This run uses the ASAP7 PDK with modified .lib files. The gates' delay, capacitance and power values were changed, so the results differ from those of the original ASAP7. The other PDK files (.lef, .gds, wire RC) are unchanged.

<file path="src/rtl/spi_req_arbiter.sv">
// Round-robin scheduler sharing one SPI master controller among NREQ requesters.
// A grant drives the controller until transfer complete or timeout, then returns a response.
module spi_req_arbiter #(
    parameter int NREQ = 4,
    parameter int DATA = 8,
    parameter int ADDR = 3,
    parameter int TMO  = 255
) (
    input  logic                 CLK,
    input  logic                 PRESETn,
    input  logic                 arb_en,
    input  logic [NREQ-1:0]      req_valid,
    input  logic [NREQ*ADDR-1:0] req_addr,
    input  logic [NREQ*DATA-1:0] req_wdata,
    output logic [NREQ-1:0]      req_ready,
    output logic [NREQ-1:0]      rsp_valid,
    output logic [DATA-1:0]      rsp_rdata,
    output logic                 rsp_err,
    output logic [ADDR-1:0]      reg_addr,
    output logic [DATA-1:0]      reg_wdata,
    output logic                 SPE,
    output logic                 MSTR,
    input  logic                 SPTEF,
    input  logic                 TXC,
    input  logic [DATA-1:0]      m_rdata,
    output logic                 busy,
    output logic [2:0]           grant_id
);

    typedef enum logic [2:0] {
        S_IDLE     = 3'd0,
        S_ISSUE    = 3'd1,
        S_WAIT_TXC = 3'd2,
        S_RESP     = 3'd3
    } state_t;

    localparam int unsigned     NR       = NREQ;
    localparam int unsigned     IW       = (NREQ > 1) ? $clog2(NREQ) : 1;
    localparam logic [7:0]      TMO_CNT  = 8'(TMO);
    localparam logic [2:0]      LAST_RST = 3'(NREQ - 1);
    localparam logic [NREQ-1:0] ONE      = NREQ'(1);

    state_t            r_state, w_state;
    logic [7:0]        r_cnt, w_cnt, w_cnt_inc;
    logic [2:0]        r_last, w_last;
    logic [2:0]        r_grant, w_grant;
    logic [2:0]        w_win;
    logic              w_tmo;
    logic [NREQ-1:0]   r_req_ready, w_req_ready;
    logic [NREQ-1:0]   r_rsp_valid, w_rsp_valid;
    logic [DATA-1:0]   r_rsp_rdata, w_rsp_rdata;
    logic              r_rsp_err, w_rsp_err;
    logic [ADDR-1:0]   r_reg_addr, w_reg_addr;
    logic [DATA-1:0]   r_reg_wdata, w_reg_wdata;
    logic              r_active, w_active;
    logic              r_busy, w_busy;

    // Scan from highest offset down so the nearest requester after r_last wins.
    always_comb begin
        int unsigned idx;
        idx   = 0;
        w_win = r_last;
        for (int unsigned k = NR; k >= 1; k--) begin
            idx = 32'(r_last) + k;
            if (idx >= NR) idx = idx - NR;
            if (req_valid[idx[IW-1:0]]) w_win = 3'(idx);
        end
    end

    always_comb begin
        w_state     = r_state;
        w_cnt       = r_cnt;
        w_last      = r_last;
        w_grant     = r_grant;
        w_req_ready = '0;
        w_rsp_rdata = r_rsp_rdata;
        w_rsp_err   = r_rsp_err;
        w_reg_addr  = r_reg_addr;
        w_reg_wdata = r_reg_wdata;
        w_tmo       = (r_cnt == TMO_CNT);
        // Saturating, so an ISSUE exit on the TMO edge still times out in WAIT_TXC.
        w_cnt_inc   = w_tmo ? r_cnt : r_cnt + 8'd1;

        case (r_state)
            S_IDLE: begin
                if (arb_en && (|req_valid)) begin
                    w_grant     = w_win;
                    w_reg_addr  = req_addr[32'(w_win)*ADDR +: ADDR];
                    w_reg_wdata = req_wdata[32'(w_win)*DATA +: DATA];
                    w_req_ready = ONE << w_win;
                    w_cnt       = '0;
                    w_state     = S_ISSUE;
                end
            end
            S_ISSUE: begin
                w_cnt = w_cnt_inc;
                if (SPTEF) begin
                    w_state = S_WAIT_TXC;
                end else if (w_tmo) begin
                    w_rsp_rdata = '0;
                    w_rsp_err   = 1'b1;
                    w_state     = S_RESP;
                end
            end
            S_WAIT_TXC: begin
                w_cnt = w_cnt_inc;
                if (TXC) begin
                    w_rsp_rdata = m_rdata;
                    w_rsp_err   = 1'b0;
                    w_state     = S_RESP;
                end else if (w_tmo) begin
                    w_rsp_rdata = '0;
                    w_rsp_err   = 1'b1;
                    w_state     = S_RESP;
                end
            end
            S_RESP: begin
                w_last  = r_grant;
                w_state = S_IDLE;
            end
            default: begin
                w_state     = S_IDLE;
                w_cnt       = '0;
                w_last      = LAST_RST;
                w_grant     = '0;
                w_rsp_rdata = '0;
                w_rsp_err   = 1'b0;
                w_reg_addr  = '0;
                w_reg_wdata = '0;
            end
        endcase

        w_active    = (w_state == S_ISSUE) || (w_state == S_WAIT_TXC);
        w_rsp_valid = (w_state == S_RESP) ? (ONE << r_grant) : '0;
        w_busy      = (w_state != S_IDLE);
    end

    always_ff @(posedge CLK or negedge PRESETn) begin
        if (!PRESETn) begin
            r_state     <= S_IDLE;
            r_cnt       <= '0;
            r_last      <= LAST_RST;
            r_grant     <= '0;
            r_req_ready <= '0;
            r_rsp_valid <= '0;
            r_rsp_rdata <= '0;
            r_rsp_err   <= 1'b0;
            r_reg_addr  <= '0;
            r_reg_wdata <= '0;
            r_active    <= 1'b0;
            r_busy      <= 1'b0;
        end else begin
            r_state     <= w_state;
            r_cnt       <= w_cnt;
            r_last      <= w_last;
            r_grant     <= w_grant;
            r_req_ready <= w_req_ready;
            r_rsp_valid <= w_rsp_valid;
            r_rsp_rdata <= w_rsp_rdata;
            r_rsp_err   <= w_rsp_err;
            r_reg_addr  <= w_reg_addr;
            r_reg_wdata <= w_reg_wdata;
            r_active    <= w_active;
            r_busy      <= w_busy;
        end
    end

    assign req_ready = r_req_ready;
    assign rsp_valid = r_rsp_valid;
    assign rsp_rdata = r_rsp_rdata;
    assign rsp_err   = r_rsp_err;
    assign reg_addr  = r_reg_addr;
    assign reg_wdata = r_reg_wdata;
    assign SPE       = r_active;
    assign MSTR      = r_active;
    assign busy      = r_busy;
    assign grant_id  = r_grant;

endmodule

</file>
<file path="config.mk">
export PLATFORM = asap7
export DESIGN_NAME = spi_req_arbiter
export DESIGN_NICKNAME = d
export VERILOG_FILES = /design/src/rtl/spi_req_arbiter.sv
export SDC_FILE = /design/constraint.sdc
export NUM_CORES = 1
export LEC_CHECK = 0
export BUFFER_PORTS_ARGS = -buffer_cell BUFx2_ASAP7_75t_R
export CORE_ASPECT_RATIO = 1.1
export CORE_MARGIN = 1.5
export CORE_UTILIZATION = 47
export CORNER = TC
export DETAILED_ROUTE_END_ITERATION = 10
export MAX_ROUTING_LAYER = M5
export PLACE_DENSITY_LB_ADDON = 0.15
export SKIP_LAST_GASP = 1
export SYNTH_ARGS = -nofsm -noshare
export SYNTH_HDL_FRONTEND = slang
export SYNTH_SLANG_ARGS = --single-unit
export TC_NLDM_LIB_FILES = /design/modified/asap7sc7p5t_AO_RVT_TT_nldm_211120.lib /design/modified/asap7sc7p5t_INVBUF_RVT_TT_nldm_220122.lib /design/modified/asap7sc7p5t_OA_RVT_TT_nldm_211120.lib /design/modified/asap7sc7p5t_SIMPLE_RVT_TT_nldm_211120.lib /design/modified/asap7sc7p5t_SEQ_RVT_TT_nldm_220123.lib
</file>
<file path="constraint.sdc">
# times in ps, capacitances in fF
create_clock -name CLK -period 249 [get_ports CLK]
set_input_delay 24.9 -clock CLK [delete_from_list [all_inputs] [get_ports CLK]]
set_output_delay 24.9 -clock CLK [all_outputs]
set_load 0.5 [all_outputs]
</file>
<file path="asap7_excerpts/config.mk">
# Some lines of asap7/config.mk
# The design's config.mk overrides what is set with ?=.
export DONT_USE_CELLS          = *x1p*_ASAP7* *xp*_ASAP7*
export DONT_USE_CELLS          += SDF* ICG*
export PLACE_DENSITY ?= 0.60
export MIN_ROUTING_LAYER       ?= M2
export MIN_CLK_ROUTING_LAYER   ?= M4
export MAX_ROUTING_LAYER       ?= M7
</file>
<file path="asap7_excerpts/tech.lef">
# Some lines of asap7/lef/asap7_tech_1x_201209.lef
LAYER M2
  TYPE ROUTING ;
  DIRECTION HORIZONTAL ;
  WIDTH 0.018 ;
  PITCH 0.045 0.036 ;
END M2
LAYER M3
  TYPE ROUTING ;
  DIRECTION VERTICAL ;
  PITCH 0.036 ;
  WIDTH 0.018 ;
END M3
LAYER M4
  TYPE ROUTING ;
  DIRECTION HORIZONTAL ;
  PITCH 0.048 ;
  WIDTH 0.024 ;
END M4
LAYER M5
  TYPE ROUTING ;
  DIRECTION VERTICAL ;
  PITCH 0.048 ;
  WIDTH 0.024 ;
END M5
LAYER M6
  TYPE ROUTING ;
  DIRECTION HORIZONTAL ;
  PITCH 0.064 ;
  WIDTH 0.032 ;
END M6
LAYER M7
  TYPE ROUTING ;
  DIRECTION VERTICAL ;
  PITCH 0.064 ;
  WIDTH 0.032 ;
  TYPE ROUTING ;
  DIRECTION VERTICAL ;
END M7
# Some lines of asap7/lef/asap7sc7p5t_28_R_1x_220121a.lef
SITE asap7sc7p5t
  CLASS CORE ;
  SIZE 0.054 BY 0.270 ;
END asap7sc7p5t
</file>
<file path="asap7_excerpts/setRC.tcl">
# Some lines of asap7/setRC.tcl
# Resistance in kohm and capacitance in fF, per um of wire. Final timing uses extracted values instead.
set_layer_rc -layer M2 -resistance 4.62311E-02 -capacitance 1.84542E-01
set_layer_rc -layer M3 -resistance 3.63251E-02 -capacitance 1.53955E-01
set_layer_rc -layer M4 -resistance 2.03083E-02 -capacitance 1.89434E-01
set_layer_rc -layer M5 -resistance 1.93005E-02 -capacitance 1.71593E-01
set_layer_rc -layer M6 -resistance 1.18619E-02 -capacitance 1.76146E-01
set_layer_rc -layer M7 -resistance 1.25311E-02 -capacitance 1.47030E-01
set_wire_rc -signal -resistance 3.23151E-02 -capacitance 1.73323E-01
set_wire_rc -clock -resistance 5.13971E-02 -capacitance 1.44549E-01
</file>
<file path="asap7_excerpts/modified/cells.lib">
/* modified .lib (not the original values) */
/* An excerpt, not the whole library; the values are the modified ones that the flow read. Cells:
   for some kinds of gate, the type with the most total area after synthesis of the first run. It
   also covers part of the worst setup path after synthesis of the first run. Some of that path's
   arcs have their delay table, with only the index points near the path's slews and loads. Of an
   arc's conditions, only those that set its delay on the path are kept. Further tables are
   examples, with their first few index points only. Units and nominal conditions, the same in each
   file, are given once. Other cells, attributes and tables are omitted. */
/* /design/modified/asap7sc7p5t_AO_RVT_TT_nldm_211120.lib (modified) */
library (asap7sc7p5t_AO_RVT_TT_nldm_211120) {
  delay_model : table_lookup;
  capacitive_load_unit (1,ff);
  leakage_power_unit : "1pW";
  time_unit : "1ps";
  voltage_unit : "1V";
  nom_voltage : 0.7;
  lu_table_template (delay_template_7x7_x1) {
    variable_1 : input_net_transition;
    variable_2 : total_output_net_capacitance;
  }
  power_lut_template (power_template_7x7_x1) {
    variable_1 : input_transition_time;
    variable_2 : total_output_net_capacitance;
  }
  cell (AO22x1_ASAP7_75t_R) {
    area : 0.13122;
    leakage_power () {
      value : 62.5147;
    }
    pin (Y) {
      direction : output;
      function : "(A1 * A2) + (B1 * B2)";
      max_capacitance : 46.08;
      timing () {
        related_pin : "A1";
        timing_sense : positive_unate;
        timing_type : combinational;
        cell_rise (delay_template_7x7_x1) {
          index_1 ("5, 10");
          index_2 ("0.72, 1.44, 2.88");
          values ( \
            "12.334, 14.4403, 18.1188", \
            "13.0288, 15.1335, 18.8121" \
          );
        }
      }
      internal_power () {
        related_pin : "B2";
        when : "(!A1 * !A2 * B1)";
        rise_power (power_template_7x7_x1) {
          index_1 ("5, 10, 20");
          index_2 ("0.72, 1.44, 2.88");
          values ( \
            "0.113086, 0.117721, 0.122107", \
            "0.110003, 0.114164, 0.118649", \
            "0.104791, 0.10753, 0.111696" \
          );
        }
      }
    }
    pin (A1) {
      direction : input;
      capacitance : 0.358355;
    }
    pin (A2) {
      direction : input;
      capacitance : 0.392233;
    }
    pin (B1) {
      direction : input;
      capacitance : 0.381055;
    }
    pin (B2) {
      direction : input;
      capacitance : 0.406504;
    }
  }
}
/* /design/modified/asap7sc7p5t_INVBUF_RVT_TT_nldm_220122.lib (modified) */
library (asap7sc7p5t_INVBUF_RVT_TT_nldm_211120) {
  lu_table_template (delay_template_7x7_x1) {
    variable_1 : input_net_transition;
    variable_2 : total_output_net_capacitance;
  }
  cell (BUFx2_ASAP7_75t_R) {
    area : 0.0729;
    leakage_power () {
      value : 100.955;
    }
    pin (Y) {
      direction : output;
      function : "A";
      max_capacitance : 92.16;
      timing () {
        related_pin : "A";
        timing_sense : positive_unate;
        timing_type : combinational;
        cell_rise (delay_template_7x7_x1) {
          index_1 ("5, 10, 20");
          index_2 ("1.44, 2.88");
          values ( \
            "14.5682, 17.4205", \
            "16.0975, 18.8898", \
            "18.8765, 21.6878" \
          );
        }
      }
    }
    pin (A) {
      direction : input;
      capacitance : 0.491537;
    }
  }
  cell (INVx1_ASAP7_75t_R) {
    area : 0.04374;
    leakage_power () {
      value : 49.624;
    }
    pin (Y) {
      direction : output;
      function : "!A";
      max_capacitance : 46.08;
      timing () {
        related_pin : "A";
        timing_sense : negative_unate;
        timing_type : combinational;
        cell_rise (delay_template_7x7_x1) {
          index_1 ("5, 10");
          index_2 ("0.72, 1.44");
          values ( \
            "3.93708, 5.60951", \
            "4.95864, 6.62106" \
          );
        }
      }
    }
    pin (A) {
      direction : input;
      capacitance : 0.588932;
    }
  }
}
/* /design/modified/asap7sc7p5t_OA_RVT_TT_nldm_211120.lib (modified) */
library (asap7sc7p5t_OA_RVT_TT_nldm_211120) {
  lu_table_template (delay_template_7x7_x1) {
    variable_1 : input_net_transition;
    variable_2 : total_output_net_capacitance;
  }
  cell (OA21x2_ASAP7_75t_R) {
    area : 0.10206;
    leakage_power () {
      value : 90.6892;
    }
    pin (Y) {
      direction : output;
      function : "(A1 * B) + (A2 * B)";
      max_capacitance : 92.16;
      timing () {
        related_pin : "A1";
        timing_sense : positive_unate;
        timing_type : combinational;
        cell_fall (delay_template_7x7_x1) {
          index_1 ("10, 20, 40, 80");
          index_2 ("2.88, 5.76");
          values ( \
            "22.0171, 26.4403", \
            "23.9571, 28.383", \
            "27.5164, 31.9739", \
            "32.9712, 37.5791" \
          );
        }
      }
    }
    pin (A1) {
      direction : input;
      capacitance : 0.698902;
    }
    pin (A2) {
      direction : input;
      capacitance : 0.736963;
    }
    pin (B) {
      direction : input;
      capacitance : 0.721544;
    }
  }
  cell (OAI21x1_ASAP7_75t_R) {
    area : 0.11664;
    pin (Y) {
      direction : output;
      function : "(!A1 * !A2) + (!B)";
      max_capacitance : 46.08;
      timing () {
        related_pin : "A2";
        timing_sense : negative_unate;
        timing_type : combinational;
        cell_rise (delay_template_7x7_x1) {
          index_1 ("10, 20");
          index_2 ("2.88, 5.76, 11.52");
          values ( \
            "15.5411, 24.153, 41.315", \
            "17.5992, 26.2187, 43.3545" \
          );
        }
      }
    }
    pin (A1) {
      direction : input;
      capacitance : 1.40162;
    }
    pin (A2) {
      direction : input;
      capacitance : 1.20015;
    }
    pin (B) {
      direction : input;
      capacitance : 1.57587;
    }
  }
}
/* /design/modified/asap7sc7p5t_SIMPLE_RVT_TT_nldm_211120.lib (modified) */
library (asap7sc7p5t_SIMPLE_RVT_TT_nldm_211120) {
  lu_table_template (delay_template_7x7_x1) {
    variable_1 : input_net_transition;
    variable_2 : total_output_net_capacitance;
  }
  power_lut_template (power_template_7x7_x1) {
    variable_1 : input_transition_time;
    variable_2 : total_output_net_capacitance;
  }
  cell (AND2x2_ASAP7_75t_R) {
    area : 0.08748;
    leakage_power () {
      value : 94.3652;
    }
    pin (Y) {
      direction : output;
      function : "(A * B)";
      max_capacitance : 92.16;
      internal_power () {
        related_pin : "B";
        rise_power (power_template_7x7_x1) {
          index_1 ("5, 10, 20");
          index_2 ("1.44, 2.88");
          values ( \
            "0.302918, 0.316632", \
            "0.297067, 0.31063", \
            "0.286528, 0.294399" \
          );
        }
      }
    }
    pin (A) {
      direction : input;
      capacitance : 0.536492;
    }
    pin (B) {
      direction : input;
      capacitance : 0.584217;
    }
  }
  cell (AND2x4_ASAP7_75t_R) {
    area : 0.1458;
    pin (Y) {
      direction : output;
      function : "(A * B)";
      max_capacitance : 184.32;
      timing () {
        related_pin : "B";
        timing_sense : positive_unate;
        timing_type : combinational;
        cell_rise (delay_template_7x7_x1) {
          index_1 ("10, 20");
          index_2 ("2.88, 5.76, 11.52");
          values ( \
            "20.5825, 24.2343, 30.6413", \
            "23.8446, 27.4872, 33.8932" \
          );
        }
      }
    }
    pin (A) {
      direction : input;
      capacitance : 1.13533;
    }
    pin (B) {
      direction : input;
      capacitance : 1.09492;
    }
  }
  cell (NAND2x1_ASAP7_75t_R) {
    area : 0.08748;
    leakage_power () {
      value : 52.0042;
    }
    pin (Y) {
      direction : output;
      function : "(!A) + (!B)";
      max_capacitance : 46.08;
      timing () {
        related_pin : "A";
        timing_sense : negative_unate;
        timing_type : combinational;
        cell_rise (delay_template_7x7_x1) {
          index_1 ("5, 10");
          index_2 ("0.72, 1.44");
          values ( \
            "10.5846, 13.6081", \
            "12.3343, 15.4571" \
          );
        }
      }
    }
    pin (A) {
      direction : input;
      capacitance : 1.18822;
    }
    pin (B) {
      direction : input;
      capacitance : 1.1884;
    }
  }
  cell (NOR2x1_ASAP7_75t_R) {
    area : 0.08748;
    leakage_power () {
      value : 87.8072;
    }
    pin (Y) {
      direction : output;
      function : "(!A * !B)";
      max_capacitance : 46.08;
      timing () {
        related_pin : "A";
        timing_sense : negative_unate;
        timing_type : combinational;
        cell_rise (delay_template_7x7_x1) {
          index_1 ("5, 10");
          index_2 ("0.72, 1.44");
          values ( \
            "8.83134, 11.501", \
            "10.2621, 12.9529" \
          );
        }
      }
    }
    pin (A) {
      direction : input;
      capacitance : 0.991346;
    }
    pin (B) {
      direction : input;
      capacitance : 1.00701;
    }
  }
  cell (OR3x1_ASAP7_75t_R) {
    area : 0.08748;
    leakage_power () {
      value : 95.8229;
    }
    pin (Y) {
      direction : output;
      function : "(A) + (B) + (C)";
      max_capacitance : 46.08;
    }
    pin (A) {
      direction : input;
      capacitance : 0.579679;
    }
    pin (B) {
      direction : input;
      capacitance : 0.542001;
    }
    pin (C) {
      direction : input;
      capacitance : 0.542281;
    }
  }
  cell (OR5x1_ASAP7_75t_R) {
    area : 0.11664;
    pin (Y) {
      direction : output;
      function : "(A) + (B) + (C) + (D) + (E)";
      max_capacitance : 46.08;
      timing () {
        related_pin : "A";
        timing_sense : positive_unate;
        timing_type : combinational;
        cell_fall (delay_template_7x7_x1) {
          index_1 ("40, 80");
          index_2 ("2.88, 5.76");
          values ( \
            "49.8727, 60.4682", \
            "58.1763, 68.7909" \
          );
        }
      }
    }
    pin (A) {
      direction : input;
      capacitance : 0.506328;
    }
    pin (B) {
      direction : input;
      capacitance : 0.460274;
    }
    pin (C) {
      direction : input;
      capacitance : 0.458646;
    }
    pin (D) {
      direction : input;
      capacitance : 0.459263;
    }
    pin (E) {
      direction : input;
      capacitance : 0.495825;
    }
  }
  cell (TIEHIx1_ASAP7_75t_R) {
    area : 0.04374;
    leakage_power () {
      value : 0.47349;
    }
    pin (H) {
      direction : output;
      function : "1";
    }
  }
  cell (XOR2x1_ASAP7_75t_R) {
    area : 0.17496;
    leakage_power () {
      value : 236.712;
    }
    pin (Y) {
      direction : output;
      function : "(A * !B) + (!A * B)";
      max_capacitance : 46.08;
      timing () {
        related_pin : "B";
        timing_sense : positive_unate;
        timing_type : combinational;
        when : "!A";
        cell_rise (delay_template_7x7_x1) {
          index_1 ("40, 80");
          index_2 ("0.72, 1.44, 2.88");
          values ( \
            "19.0881, 21.2003, 25.2626", \
            "23.2716, 25.4306, 29.5429" \
          );
        }
      }
    }
    pin (A) {
      direction : input;
      capacitance : 1.57976;
    }
    pin (B) {
      direction : input;
      capacitance : 1.58348;
    }
  }
}
/* /design/modified/asap7sc7p5t_SEQ_RVT_TT_nldm_220123.lib (modified) */
library (asap7sc7p5t_SEQ_RVT_TT_nldm_220123) {
  lu_table_template (delay_template_7x7) {
    variable_1 : input_net_transition;
    variable_2 : total_output_net_capacitance;
  }
  power_lut_template (passive_power_template_7x1) {
    variable_1 : input_transition_time;
  }
  cell (DFFASRHQNx1_ASAP7_75t_R) {
    area : 0.37908;
    leakage_power () {
      value : 239.501;
    }
    pin (QN) {
      direction : output;
      function : "IQN";
      max_capacitance : 46.08;
      timing () {
        related_pin : "CLK";
        timing_sense : non_unate;
        timing_type : rising_edge;
        cell_fall (delay_template_7x7) {
          index_1 ("5, 10, 20");
          index_2 ("2.88, 5.76");
          values ( \
            "61.8388, 74.1937", \
            "63.4298, 75.7845", \
            "66.5217, 78.8787" \
          );
        }
      }
    }
    pin (CLK) {
      direction : input;
      capacitance : 0.444383;
      internal_power () {
        when : "(!D * !RESETN * !SETN * !QN)";
        rise_power (passive_power_template_7x1) {
          index_1 ("5, 10, 20");
          values ( \
            "0.448584, 0.443701, 0.435503" \
          );
        }
      }
    }
    pin (D) {
      direction : input;
      capacitance : 0.539212;
    }
    pin (RESETN) {
      direction : input;
      capacitance : 0.710198;
    }
    pin (SETN) {
      direction : input;
      capacitance : 1.03627;
    }
    ff (IQN,IQNN) {
      clear : "!SETN";
      clocked_on : "CLK";
      next_state : "!D";
      preset : "!RESETN";
    }
  }
}
</file>
The following results are with the modified .lib, not the original.
# Use of the excerpt's cells after synthesis of the first run
[synth_cell_usage] lib_cell="DFFASRHQNx1" n=46 area_um2=17.438
[synth_cell_usage] lib_cell="AO22x1" n=23 area_um2=3.018
[synth_cell_usage] lib_cell="AND2x2" n=27 area_um2=2.362
[synth_cell_usage] lib_cell="INVx1" n=42 area_um2=1.837
[synth_cell_usage] lib_cell="BUFx2" n=19 area_um2=1.385
[synth_cell_usage] lib_cell="OA21x2" n=11 area_um2=1.123
[synth_cell_usage] lib_cell="OAI21x1" n=6 area_um2=0.700
[synth_cell_usage] lib_cell="OR3x1" n=8 area_um2=0.700
[synth_cell_usage] lib_cell="NOR2x1" n=7 area_um2=0.612
[synth_cell_usage] lib_cell="AND2x4" n=3 area_um2=0.437
[synth_cell_usage] lib_cell="NAND2x1" n=5 area_um2=0.437
[synth_cell_usage] lib_cell="XOR2x1" n=1 area_um2=0.175
[synth_cell_usage] lib_cell="OR5x1" n=1 area_um2=0.117
[synth_cell_usage] lib_cell="TIEHIx1" n=1 area_um2=0.044
[synth_cell_usage] lib_cell="types not in the excerpt (17)" n=59 area_um2=7.275
[synth_cell_usage] lib_cell="all cells" n=259 area_um2=37.660

# Cell delays on the worst setup path before layout of the first run
# Ideal clock, no wire load.
[synth_launch] path_type="reg2reg" launch_clock_arrival_ps=0.0
[synth_path_arcs] lib_cell="DFFASRHQNx1" pins="CLK->QN" edges="rise->fall" input_slew_ps=0.0 output_load_fF=4.52 cell_delay_ps=67.3
[synth_path_arcs] lib_cell="OR5x1" pins="A->Y" edges="fall->fall" input_slew_ps=44.7 output_load_fF=3.00 cell_delay_ps=51.3
[synth_path_arcs] lib_cell="OA21x2" pins="A1->Y" edges="fall->fall" input_slew_ps=28.6 output_load_fF=3.26 cell_delay_ps=26.1
[synth_path_arcs] lib_cell="OAI21x1" pins="A2->Y" edges="fall->rise" input_slew_ps=13.6 output_load_fF=9.72 cell_delay_ps=36.7
[synth_path_arcs] lib_cell="XOR2x1" pins="B->Y" edges="rise->rise" input_slew_ps=69.1 output_load_fF=1.09 cell_delay_ps=23.2
[synth_path_arcs] lib_cell="AND2x4" pins="B->Y" edges="rise->rise" input_slew_ps=16.7 output_load_fF=0.54 cell_delay_ps=19.8
[synth_path_end] t_arrival_ps=224.4 required_ps=231.8 setup_slack_ps=7.4

The following results are with the modified .lib, not the original.
==> results.toml, run 1 <==
[flow_run]
maxCapViolations = 0

[drt]
routed_wl_um = 870
wl_m4_um = 88
m3_length_um = 415
first_pass_iters = 4
drc = 0
wl_m2_um = 307
via_per_inst = 6.14
wl_per_cell_um = 1.69
ant_nets = 0
num_vias = 3156
drt-initial-drc-count = 116

[floorplanning]
die_h_um = 12.4
fp-row-count = 34
io_pins = 95
fp.dieArea_um2 = 143
start_util = 0.484
die_w_um = 11.5
design.core.area_um2 = 77.8

[yosys]
synthDistinctLibCells = 31
synthCells = 259
synthFlopType = "DFFASRHQNx1"
syn_area_um2 = 37.7
ys_seq_elements = 46
synthArstFlopShare = 1.00
yosysSeqAreaShare = 0.463
synth_warnings = 1
avgSynthCellArea_um2 = 0.145

[timing]
finalHoldViolations = 0
skew_ps = 5.23
clock.fmax_mhz = 4150
finalMaxSlewViolations = 0
period_share = 0.967
rsz0062_at_grt = "false"
setup_violations = 0
min_period_ps = 241
tightest_slew_ps = 124
finalSetupTns_ps = 0
max_slew_margin = 0.613

[cells_and_area]
drive_gt1_frac = 0.516
final_common_cell = "BUFx2"
diodes = 0
nets = 506
register_area_um2 = 17.4
layout_common_cells = "BUFx2, DFFASRHQNx1, TIEHIx1"
nFillCells = 427
multi_input_area_um2 = 16.5
stdcell_count = 514
stdcell_area_um2 = 52.2
syn2layout_area_growth_pct = 38.5

[global_route]
grt_pass1_wl_um = 1410
grt_pass1_vias = 3130
overflow = 0
grtUsageTotal = 0.0974
grt_max_degree = 33

[setup_path]
start_kind = "register"
required_ps = 298
path_class = "register to register"
arrival_ps = 290
slowest_delay_ps = 69
crit_path_max_fanout = 8
end_kind = "register"
worstPathCellList = "BUFx3, AO21x1, OR3x1, NAND2x1, NOR2x1, BUFx6f, AO222x2, BUFx2"
cpMaxStageDelayCell = "DFFASRHQNx1"

[clocking]
clk_latency_ps = 47
clk_pin_slew_ps = 35
cts_buffer_depth = 2
cts_root_buf = "BUFx2"
cts_buffers = 5
h-tree-depth = 2
cts_sinks = 46
cts_tree = "built"

[pwr]
power_leakage_uw = 0.0259
pwr-share-seq = 0.408
intPower_uw = 935
combPwrFrac = 0.511
irDropWorstVdd_v = 0.00724
sw_frac_of_total = 0.285
switchingPower_uw = 372
power_density_nw_per_um2 = 25100
power_frac_clock = 0.081

[placed_design]
place_inst = 457
place.detailed.hpwl_um = 671
port_buffers = 94
gp_congestion = 0.606
place_area_um2 = 48.0

[status]
status = "complete, no violations"

[min_path]
hp-class = "input port to register"
-- path summary, 6_finish.rpt --
path	from	endpoint	slack [ps]	depth (start not counted)
setup / recovery	r_last[0]$_DFFE_PN1N_	reg_wdata[1]$_DFFE_PN0P_	8	8
hold / removal	TXC	rsp_err$_DFFE_PN0P_	2	3
setup reg to reg	r_last[0]$_DFFE_PN1N_	reg_wdata[1]$_DFFE_PN0P_	8	8
hold reg to reg	rsp_err$_DFFE_PN0P_	rsp_err$_DFFE_PN0P_	48	1
max in group asynchronous	PRESETn	MSTR$_DFF_PN0_	168	3
min in group asynchronous	PRESETn	grant_id[1]$_DFFE_PN0P_	5	2
-- synth_stat cells, types with 4 or more instances --
library cell	count	area, um2
NAND2x1	5	0.437
OR3x1	8	0.700
AND3x1	7	0.612
OA21x2	11	1.12
BUFx2	19	1.39
NOR2x1	7	0.612
AND2x2	27	2.36
AND4x1	4	0.408
OA211x2	5	0.583
INVx1	42	1.84
OAI21x1	6	0.700
DFFASRHQNx1	46	17.4
AO22x1	23	3.02
AO32x1	8	0.933
AO21x1	5	0.437
AO222x2	11	1.92
-- registers in the layout, summed over array words and instances (netlist names), 2 cells and up --
register,count
r_state,2
r_last,3
r_cnt,8
reg_addr,3
grant_id,3
req_ready,4
reg_wdata,8
rsp_valid,4
rsp_rdata,8
-- cell type report --
cell class	instances	share of cell area
clock buffer	6	0.00922
clock inverter	2	0.00279
inverter	42	0.0352
multi-input combinational	147	0.317
sequential	46	0.334
tap	68	0.0380
tie	46	0.0386
timing repair buffer	157	0.225
-- metal layers --
layer | track usage | vias up | part of all wire
M7 | - | - | 0
M6 | - | 0 | 0
M5 | 0.0294 | 0 | 0.067
M4 | 0.0290 | 44 | 0.10
M3 | 0.155 | 194 | 0.48
M2 | 0.151 | 1693 | 0.35
M1 | - | 1225 | -
-- timing repair --
action                                  CTS  global route
endpoints found under the setup margin    0             3
setup buffers                             0             1
hold buffers                             46             2
endpoints found under the hold margin    49             2
resized for setup                         0             0
-- cells by family (layout without fill, tap and decap cells) --
logic type | count (synthesis) | after routing | synth area share
buffers and inverters | 65 | 207 | 0.0964
and+or+nand+nor | 67 | 67 | 0.166
xor gates and xnor gates | 2 | 2 | 0.00890
other | 1 | 46 | 0.00116
AOI/OAI and AO/OA | 78 | 78 | 0.264
DFF | 46 | 46 | 0.463
-- stage by stage --
stage | utilization | hold WS, ps | power (uW) | setup slack (ps)
after floorplan | - | 0.366 | 1040 | 7.40
after global placement | 0.616 | 41.3 | 1160 | 18.5
after detailed placement | 0.616 | 41.4 | 1160 | 16.2
after CTS | 0.667 | 0.205 | 1310 | 7.24
after global routing | 0.670 | 0.156 | 1350 | 2.41
final | 0.670 | 1.92 | 1310 | 8.18
-- worst max-delay path, delay by kind of cell, from the launching register on --
kind	cells	cell delay (ps)
compound gates	2	35
buf+inv	3	63
flops	1	69
simple gates	3	75
-- power groups by stage --
stage | sequential (uW) | combinational (uW) | clock (uW)
after floorplan | 540 | 497 | 0
after global placement | 544 | 612 | 0
after detailed placement | 546 | 617 | 0
after CTS | 534 | 666 | 107
after global routing | 537 | 699 | 113
final | 533 | 668 | 106
No activity file was read; power rests on OpenSTA's default activity.
==> inputs of run 2 (changes only) <==
--- a/config.mk
+++ b/config.mk
@@ -12,7 +12,7 @@
 export CORNER = TC
 export DETAILED_ROUTE_END_ITERATION = 10
 export MAX_ROUTING_LAYER = M5
-export PLACE_DENSITY_LB_ADDON = 0.15
+export PLACE_DENSITY = 0.78
 export SKIP_LAST_GASP = 1
 export SYNTH_ARGS = -nofsm -noshare
 export SYNTH_HDL_FRONTEND = slang
The following results are with the modified .lib, not the original.
==> run 2 against run 1 <==
  * Count of clock-buffer cells in the layout shrank 1
  * Clock power decreased by 15%
  * Sequential cell count did not move
  * Global-route usage shrank 0.45 points
  * Utilization decreased by 0.84 points
  * Clock skew is 0.60 ps higher
  * Non-clock buffer count is 6 lower
  * Cell area fell by 1.3%
  * Largest power group unchanged
  * Highest routed layer unchanged
==> results.toml, run 2 (synthesized netlist as in run 1, its figures left out) <==
[cells_and_area]
diodes = 0
syn2layout_area_growth_pct = 36.8
layout_common_cells = "BUFx2, DFFASRHQNx1, TIEHIx1"
stdcell_count = 507
final_common_cell = "BUFx2"
nFillCells = 418
nets = 500
drive_gt1_frac = 0.508

[global_route]
overflow = 0
grt_pass1_wl_um = 1340
grt_pass1_vias = 2976
grtUsageTotal = 0.0928
grt_max_degree = 33

[status]
status = "complete, no violations"

[clocking]
h-tree-depth = 2
cts_buffer_depth = 2
cts_sinks = 46
clk_latency_ps = 46
cts_buffers = 5
clk_pin_slew_ps = 34
cts_resized = 0
cts_tree = "built"
cts_root_buf = "BUFx2"

[pwr]
sw_frac_of_total = 0.285
irDropWorstVdd_v = 0.00638
pwr-share-seq = 0.423
intPower_uw = 905
switchingPower_uw = 360
power_frac_clock = 0.071
combPwrFrac = 0.505
power_leakage_uw = 0.0253
power_density_nw_per_um2 = 24600

[drt]
routed_wl_um = 864
via_per_inst = 6.09
drt-initial-drc-count = 89
first_pass_iters = 4
ant_nets = 0
wl_per_cell_um = 1.70
num_vias = 3088
drc = 0

[placed_design]
place_inst = 457
place.detailed.hpwl_um = 666
port_buffers = 94
gp_congestion = 0.616

[setup_path]
path_class = "register to register"
rr_worst_depth = 6
required_ps = 278
worstPathCellList = "AND3x1, OR3x1, AND2x2, NOR2x1, BUFx3, AND2x2"
critPathBufInv = 1
arrival_ps = 265
cpMaxStageDelayCell = "DFFASRHQNx1"
crit_family = "simple AND/OR/NAND/NOR gates"
end_kind = "register"
critPathLaunch = "r_last[0]$_DFFE_PN1N_"
r2r_setup_slack_ps = 12
start_kind = "register"
cpMostUsedCell = "AND2x2"
slowest_delay_ps = 79
r2r-start = "r_last[0]$_DFFE_PN1N_"
r2r-end = "req_ready[3]$_DFF_PN0_"
crit_path_max_fanout = 6

[flow_run]
maxCapViolations = 0

[floorplanning]
start_util = 0.484
design.core.area_um2 = 77.8
die_w_um = 11.5
fp-row-count = 34
fp.dieArea_um2 = 143
die_h_um = 12.4
io_pins = 95

[timing]
clock.fmax_mhz = 4230
max_slew_margin = 0.642
rsz0062_at_grt = "false"
skew_ps = 5.82
timing.hold.ws_ps = 3.18
finalMaxSlewViolations = 0
tightest_slew_ps = 115
period_share = 0.950
finalHoldViolations = 0
min_period_ps = 237
finalSetupTns_ps = 0
setup_violations = 0

[min_path]
hp-class = "input port to async pin"
run 2: cell type report:
class                   count  area (um2)  area share
clock inverters             2       0.117     0.00226
inverters                  42        1.84      0.0357
flip-flops and latches     46        17.4       0.339
well taps                  68        1.98      0.0385
repair buffers            151        11.2       0.218
multi-input cells         147        16.5       0.321
tie cells                  46        2.01      0.0391
clock buffers               5       0.365     0.00708
run 2: timing repair:
action,in CTS,in global routing
hold endpoints to repair,39,11
setup buffers,0,0
hold buffers,23,20
run 2: power groups by stage:
stage / combinational (uW) / sequential (uW) / clock, uW
finish: 639 / 536 / 90.1
global route: 669 / 540 / 97.9
CTS: 636 / 536 / 90.7
detailed placement: 610 / 546 / 0
global placement: 602 / 545 / 0
floorplan: 497 / 540 / 0
run 2: how the worst max path moves through the flow:
stage                             end  slack (ps)  depth (start not counted)
6_report       req_ready[3]$_DFF_PN0_          12                          6
2_1_floorplan    r_cnt[2]$_DFFE_PN0P_           7                          5
3_3_place_gp     r_cnt[4]$_DFFE_PN0P_          21                          6
5_1_grt        req_ready[3]$_DFF_PN0_           7                          6
3_5_place_dp     r_cnt[4]$_DFFE_PN0P_          19                          6
4_1_cts        req_ready[3]$_DFF_PN0_          15                          6
run 2: worst reg2reg max path, stage delays in order (launching register included):
cell and delay [ps]:
DFFASRHQNx1 79, AND3x1 28, OR3x1 25, AND2x2 26
NOR2x1 18, BUFx3 21, AND2x2 21
run 2: routing by layer:
layer  routed length [um]  track usage  vias to the layer above
M4                     80       0.0229                       60
M5                     79       0.0370                        0
M1                      -            -                     1212
M3                    417        0.148                      209
M6                      0            -                        0
M7                      0            -                        -
M2                    287        0.141                     1607
run 2: through the flow:
stage / instance area [um2] / utilization / total power, uW / setup slack (ps)
6_report: 51.5 / 0.662 / 1260 / 12.5
5_1_grt: 51.5 / 0.662 / 1310 / 6.73
4_1_cts: 50.1 / 0.643 / 1260 / 15.4
3_5_place_dp: 47.9 / 0.615 / 1160 / 18.9
3_3_place_gp: 47.9 / 0.615 / 1150 / 21.1
2_1_floorplan: 39.6 / - / 1040 / 7.40
==> inputs of run 3 (changes only) <==
--- a/config.mk
+++ b/config.mk
@@ -5,6 +5,7 @@
 export SDC_FILE = /design/constraint.sdc
 export NUM_CORES = 1
 export LEC_CHECK = 0
+export ABC_CLOCK_PERIOD_IN_PS = 249
 export BUFFER_PORTS_ARGS = -buffer_cell BUFx2_ASAP7_75t_R
 export CORE_ASPECT_RATIO = 1.1
 export CORE_MARGIN = 1.5
@@ -12,8 +13,9 @@
 export CORNER = TC
 export DETAILED_ROUTE_END_ITERATION = 10
 export MAX_ROUTING_LAYER = M5
-export PLACE_DENSITY = 0.78
+export PLACE_DENSITY = 0.77
 export SKIP_LAST_GASP = 1
+export SLEW_MARGIN = 20
 export SYNTH_ARGS = -nofsm -noshare
 export SYNTH_HDL_FRONTEND = slang
 export SYNTH_SLANG_ARGS = --single-unit
The following results are with the modified .lib, not the original.
==> run 3 against run 2 <==
  * Worst setup slack worse by 4.4 ps
  * Power is 3.5% higher
  * Sequential cell count stayed put
  * Worst hold slack worse by 2.3 ps
  * Critical path depth is 1 higher
  * Cell area is 1.2% higher
  * Clock skew is 0.75 ps lower
  * Sequential power is 0.7% lower
  * Combinational power is 3.6% higher
  * Sequential share of layout area is 0.41 points lower
  * First-iteration DRC count is 18% higher
  * Count of clock-buffer cells in the layout is 2 higher
  * Critical endpoint is now reg_wdata[5]$_DFFE_PN0P_
==> results.toml, run 3 (synthesized netlist as in run 1, its figures left out) <==
[status]
status = "complete, no violations"

[placed_design]
port_buffers = 94
place.detailed.hpwl_um = 655
gp_congestion = 0.560

[timing]
rsz0062_at_grt = "false"
clock.fmax_mhz = 4150
timing.hold.ws_ps = 0.859
min_period_ps = 241
finalHoldViolations = 0
finalMaxSlewViolations = 0
setup_violations = 0
tightest_slew_ps = 116
max_slew_margin = 0.637
period_share = 0.967
skew_ps = 5.07
finalSetupTns_ps = 0

[setup_path]
crit_path_max_fanout = 25
required_ps = 294
arrival_ps = 286
worstPathCellList = "BUFx3, AND2x2, AO21x1, AO221x1, AO22x1, AO222x2, BUFx2"
cpMaxStageDelayCell = "DFFASRHQNx1"
path_class = "register to register"
end_kind = "register"
start_kind = "register"
crit_family = "compound AO/OA/AOI/OAI gates"
slowest_delay_ps = 69
rr_worst_depth = 7
critPathBufInv = 2
cp_num_cells = 7

[clocking]
cts_tree = "built"
h-tree-depth = 2
cts_buffers = 5
cts_root_buf = "BUFx2"
cts_sinks = 46
cts_buffer_depth = 2
clk_latency_ps = 47
clk_pin_slew_ps = 36
postCtsSetupBuffers = 0

[pwr]
power_density_nw_per_um2 = 25100
power_uw = 1310
power_leakage_uw = 0.0258
irDropWorstVdd_v = 0.00765

[floorplanning]
io_pins = 95
die_w_um = 11.5
fp.dieArea_um2 = 143
start_util = 0.484
fp-row-count = 34
die_h_um = 12.4
design.core.area_um2 = 77.8

[cells_and_area]
final_common_cell = "BUFx2"
nFillCells = 408
nets = 505
syn2layout_area_growth_pct = 38.4
layout_common_cells = "BUFx2, DFFASRHQNx1, TIEHIx1"
diodes = 0
drive_gt1_frac = 0.517

[drt]
routed_wl_um = 863
drc = 0
first_pass_iters = 4
m3_length_um = 430
wl_m2_um = 290
num_vias = 3083
ant_nets = 0
wl_per_cell_um = 1.68
via_per_inst = 6.01
drt-initial-drc-count = 105
wl_m4_um = 78

[global_route]
overflow = 0
grt_pass1_vias = 3072
grt_max_degree = 31
grtUsageTotal = 0.0959
grt_pass1_wl_um = 1390

[min_path]
hp-class = "input port to async pin"

[flow_run]
maxCapViolations = 0
run 3: cell count changes in the layout (fill, tap and decap cells not counted), sizes merged:
cell / delta
INV: -1
BUF: +7
run 3: layer usage:
layer,up-vias,track usage,part of all wire
M3,172,0.154,0.50
M1,1224,-,-
M2,1627,0.148,0.34
M5,0,0.0312,0.074
M6,0,-,0
M7,-,-,0
M4,60,0.0265,0.090
run 3: worst paths after layout:
kind                                       start                       end  slack (ps)
min in group CLK                          arb_en            busy$_DFF_PN0_           8
min reg2reg                  rsp_err$_DFFE_PN0P_       rsp_err$_DFFE_PN0P_          46
min                                      PRESETn      r_cnt[6]$_DFFE_PN0P_         0.9
max reg2reg                r_last[1]$_DFFE_PN1N_  reg_wdata[5]$_DFFE_PN0P_           8
max                        r_last[1]$_DFFE_PN1N_  reg_wdata[5]$_DFFE_PN0P_           8
max in group asynchronous                PRESETn      r_cnt[3]$_DFFE_PN0P_         175
run 3: final cells by class:
cell class	count	area, um2	area share
sequential	46	17.4	0.334
multi-input combinational	147	16.6	0.319
timing repair buffer	156	11.6	0.222
tie	46	2.01	0.0386
tap	68	1.98	0.0380
inverter	42	1.84	0.0352
clock buffer	7	0.598	0.0115
clock inverter	1	0.102	0.00196
run 3: through the flow:
step	instance area, um2	setup WS, ps	util	cells
4_1_cts	51.9	3.01	0.666	510
5_1_grt	52.1	4.12	0.670	513
3_5_place_dp	47.8	12.6	0.614	456
3_3_place_gp	47.8	15.8	0.614	456
6_report	52.1	8.09	0.670	513
2_1_floorplan	39.6	7.40	-	304
run 3: what timing repair did:
action                                 in CTS  in global routing
setup endpoints to repair                   0                  7
hold buffers                               46                  3
endpoints found under the hold margin      47                  3
resized for setup                           0                  1
run 3: where the power goes:
| group | switching [uW] | internal (uW) | total (uW) |
|---|---|---|---|
| sequential | 41.8 | 490 | 532 |
| combinational | 260 | 401 | 662 |
| clock | 70.4 | 45.5 | 116 |
| total | 373 | 937 | 1310 |
run 3: worst reg2reg max path: stages (launching register included):
cell         delay [ps]
DFFASRHQNx1          69
BUFx3                27
AND2x2               23
AO21x1               15
AO221x1              41
AO22x1               26
AO222x2              24
BUFx2                15
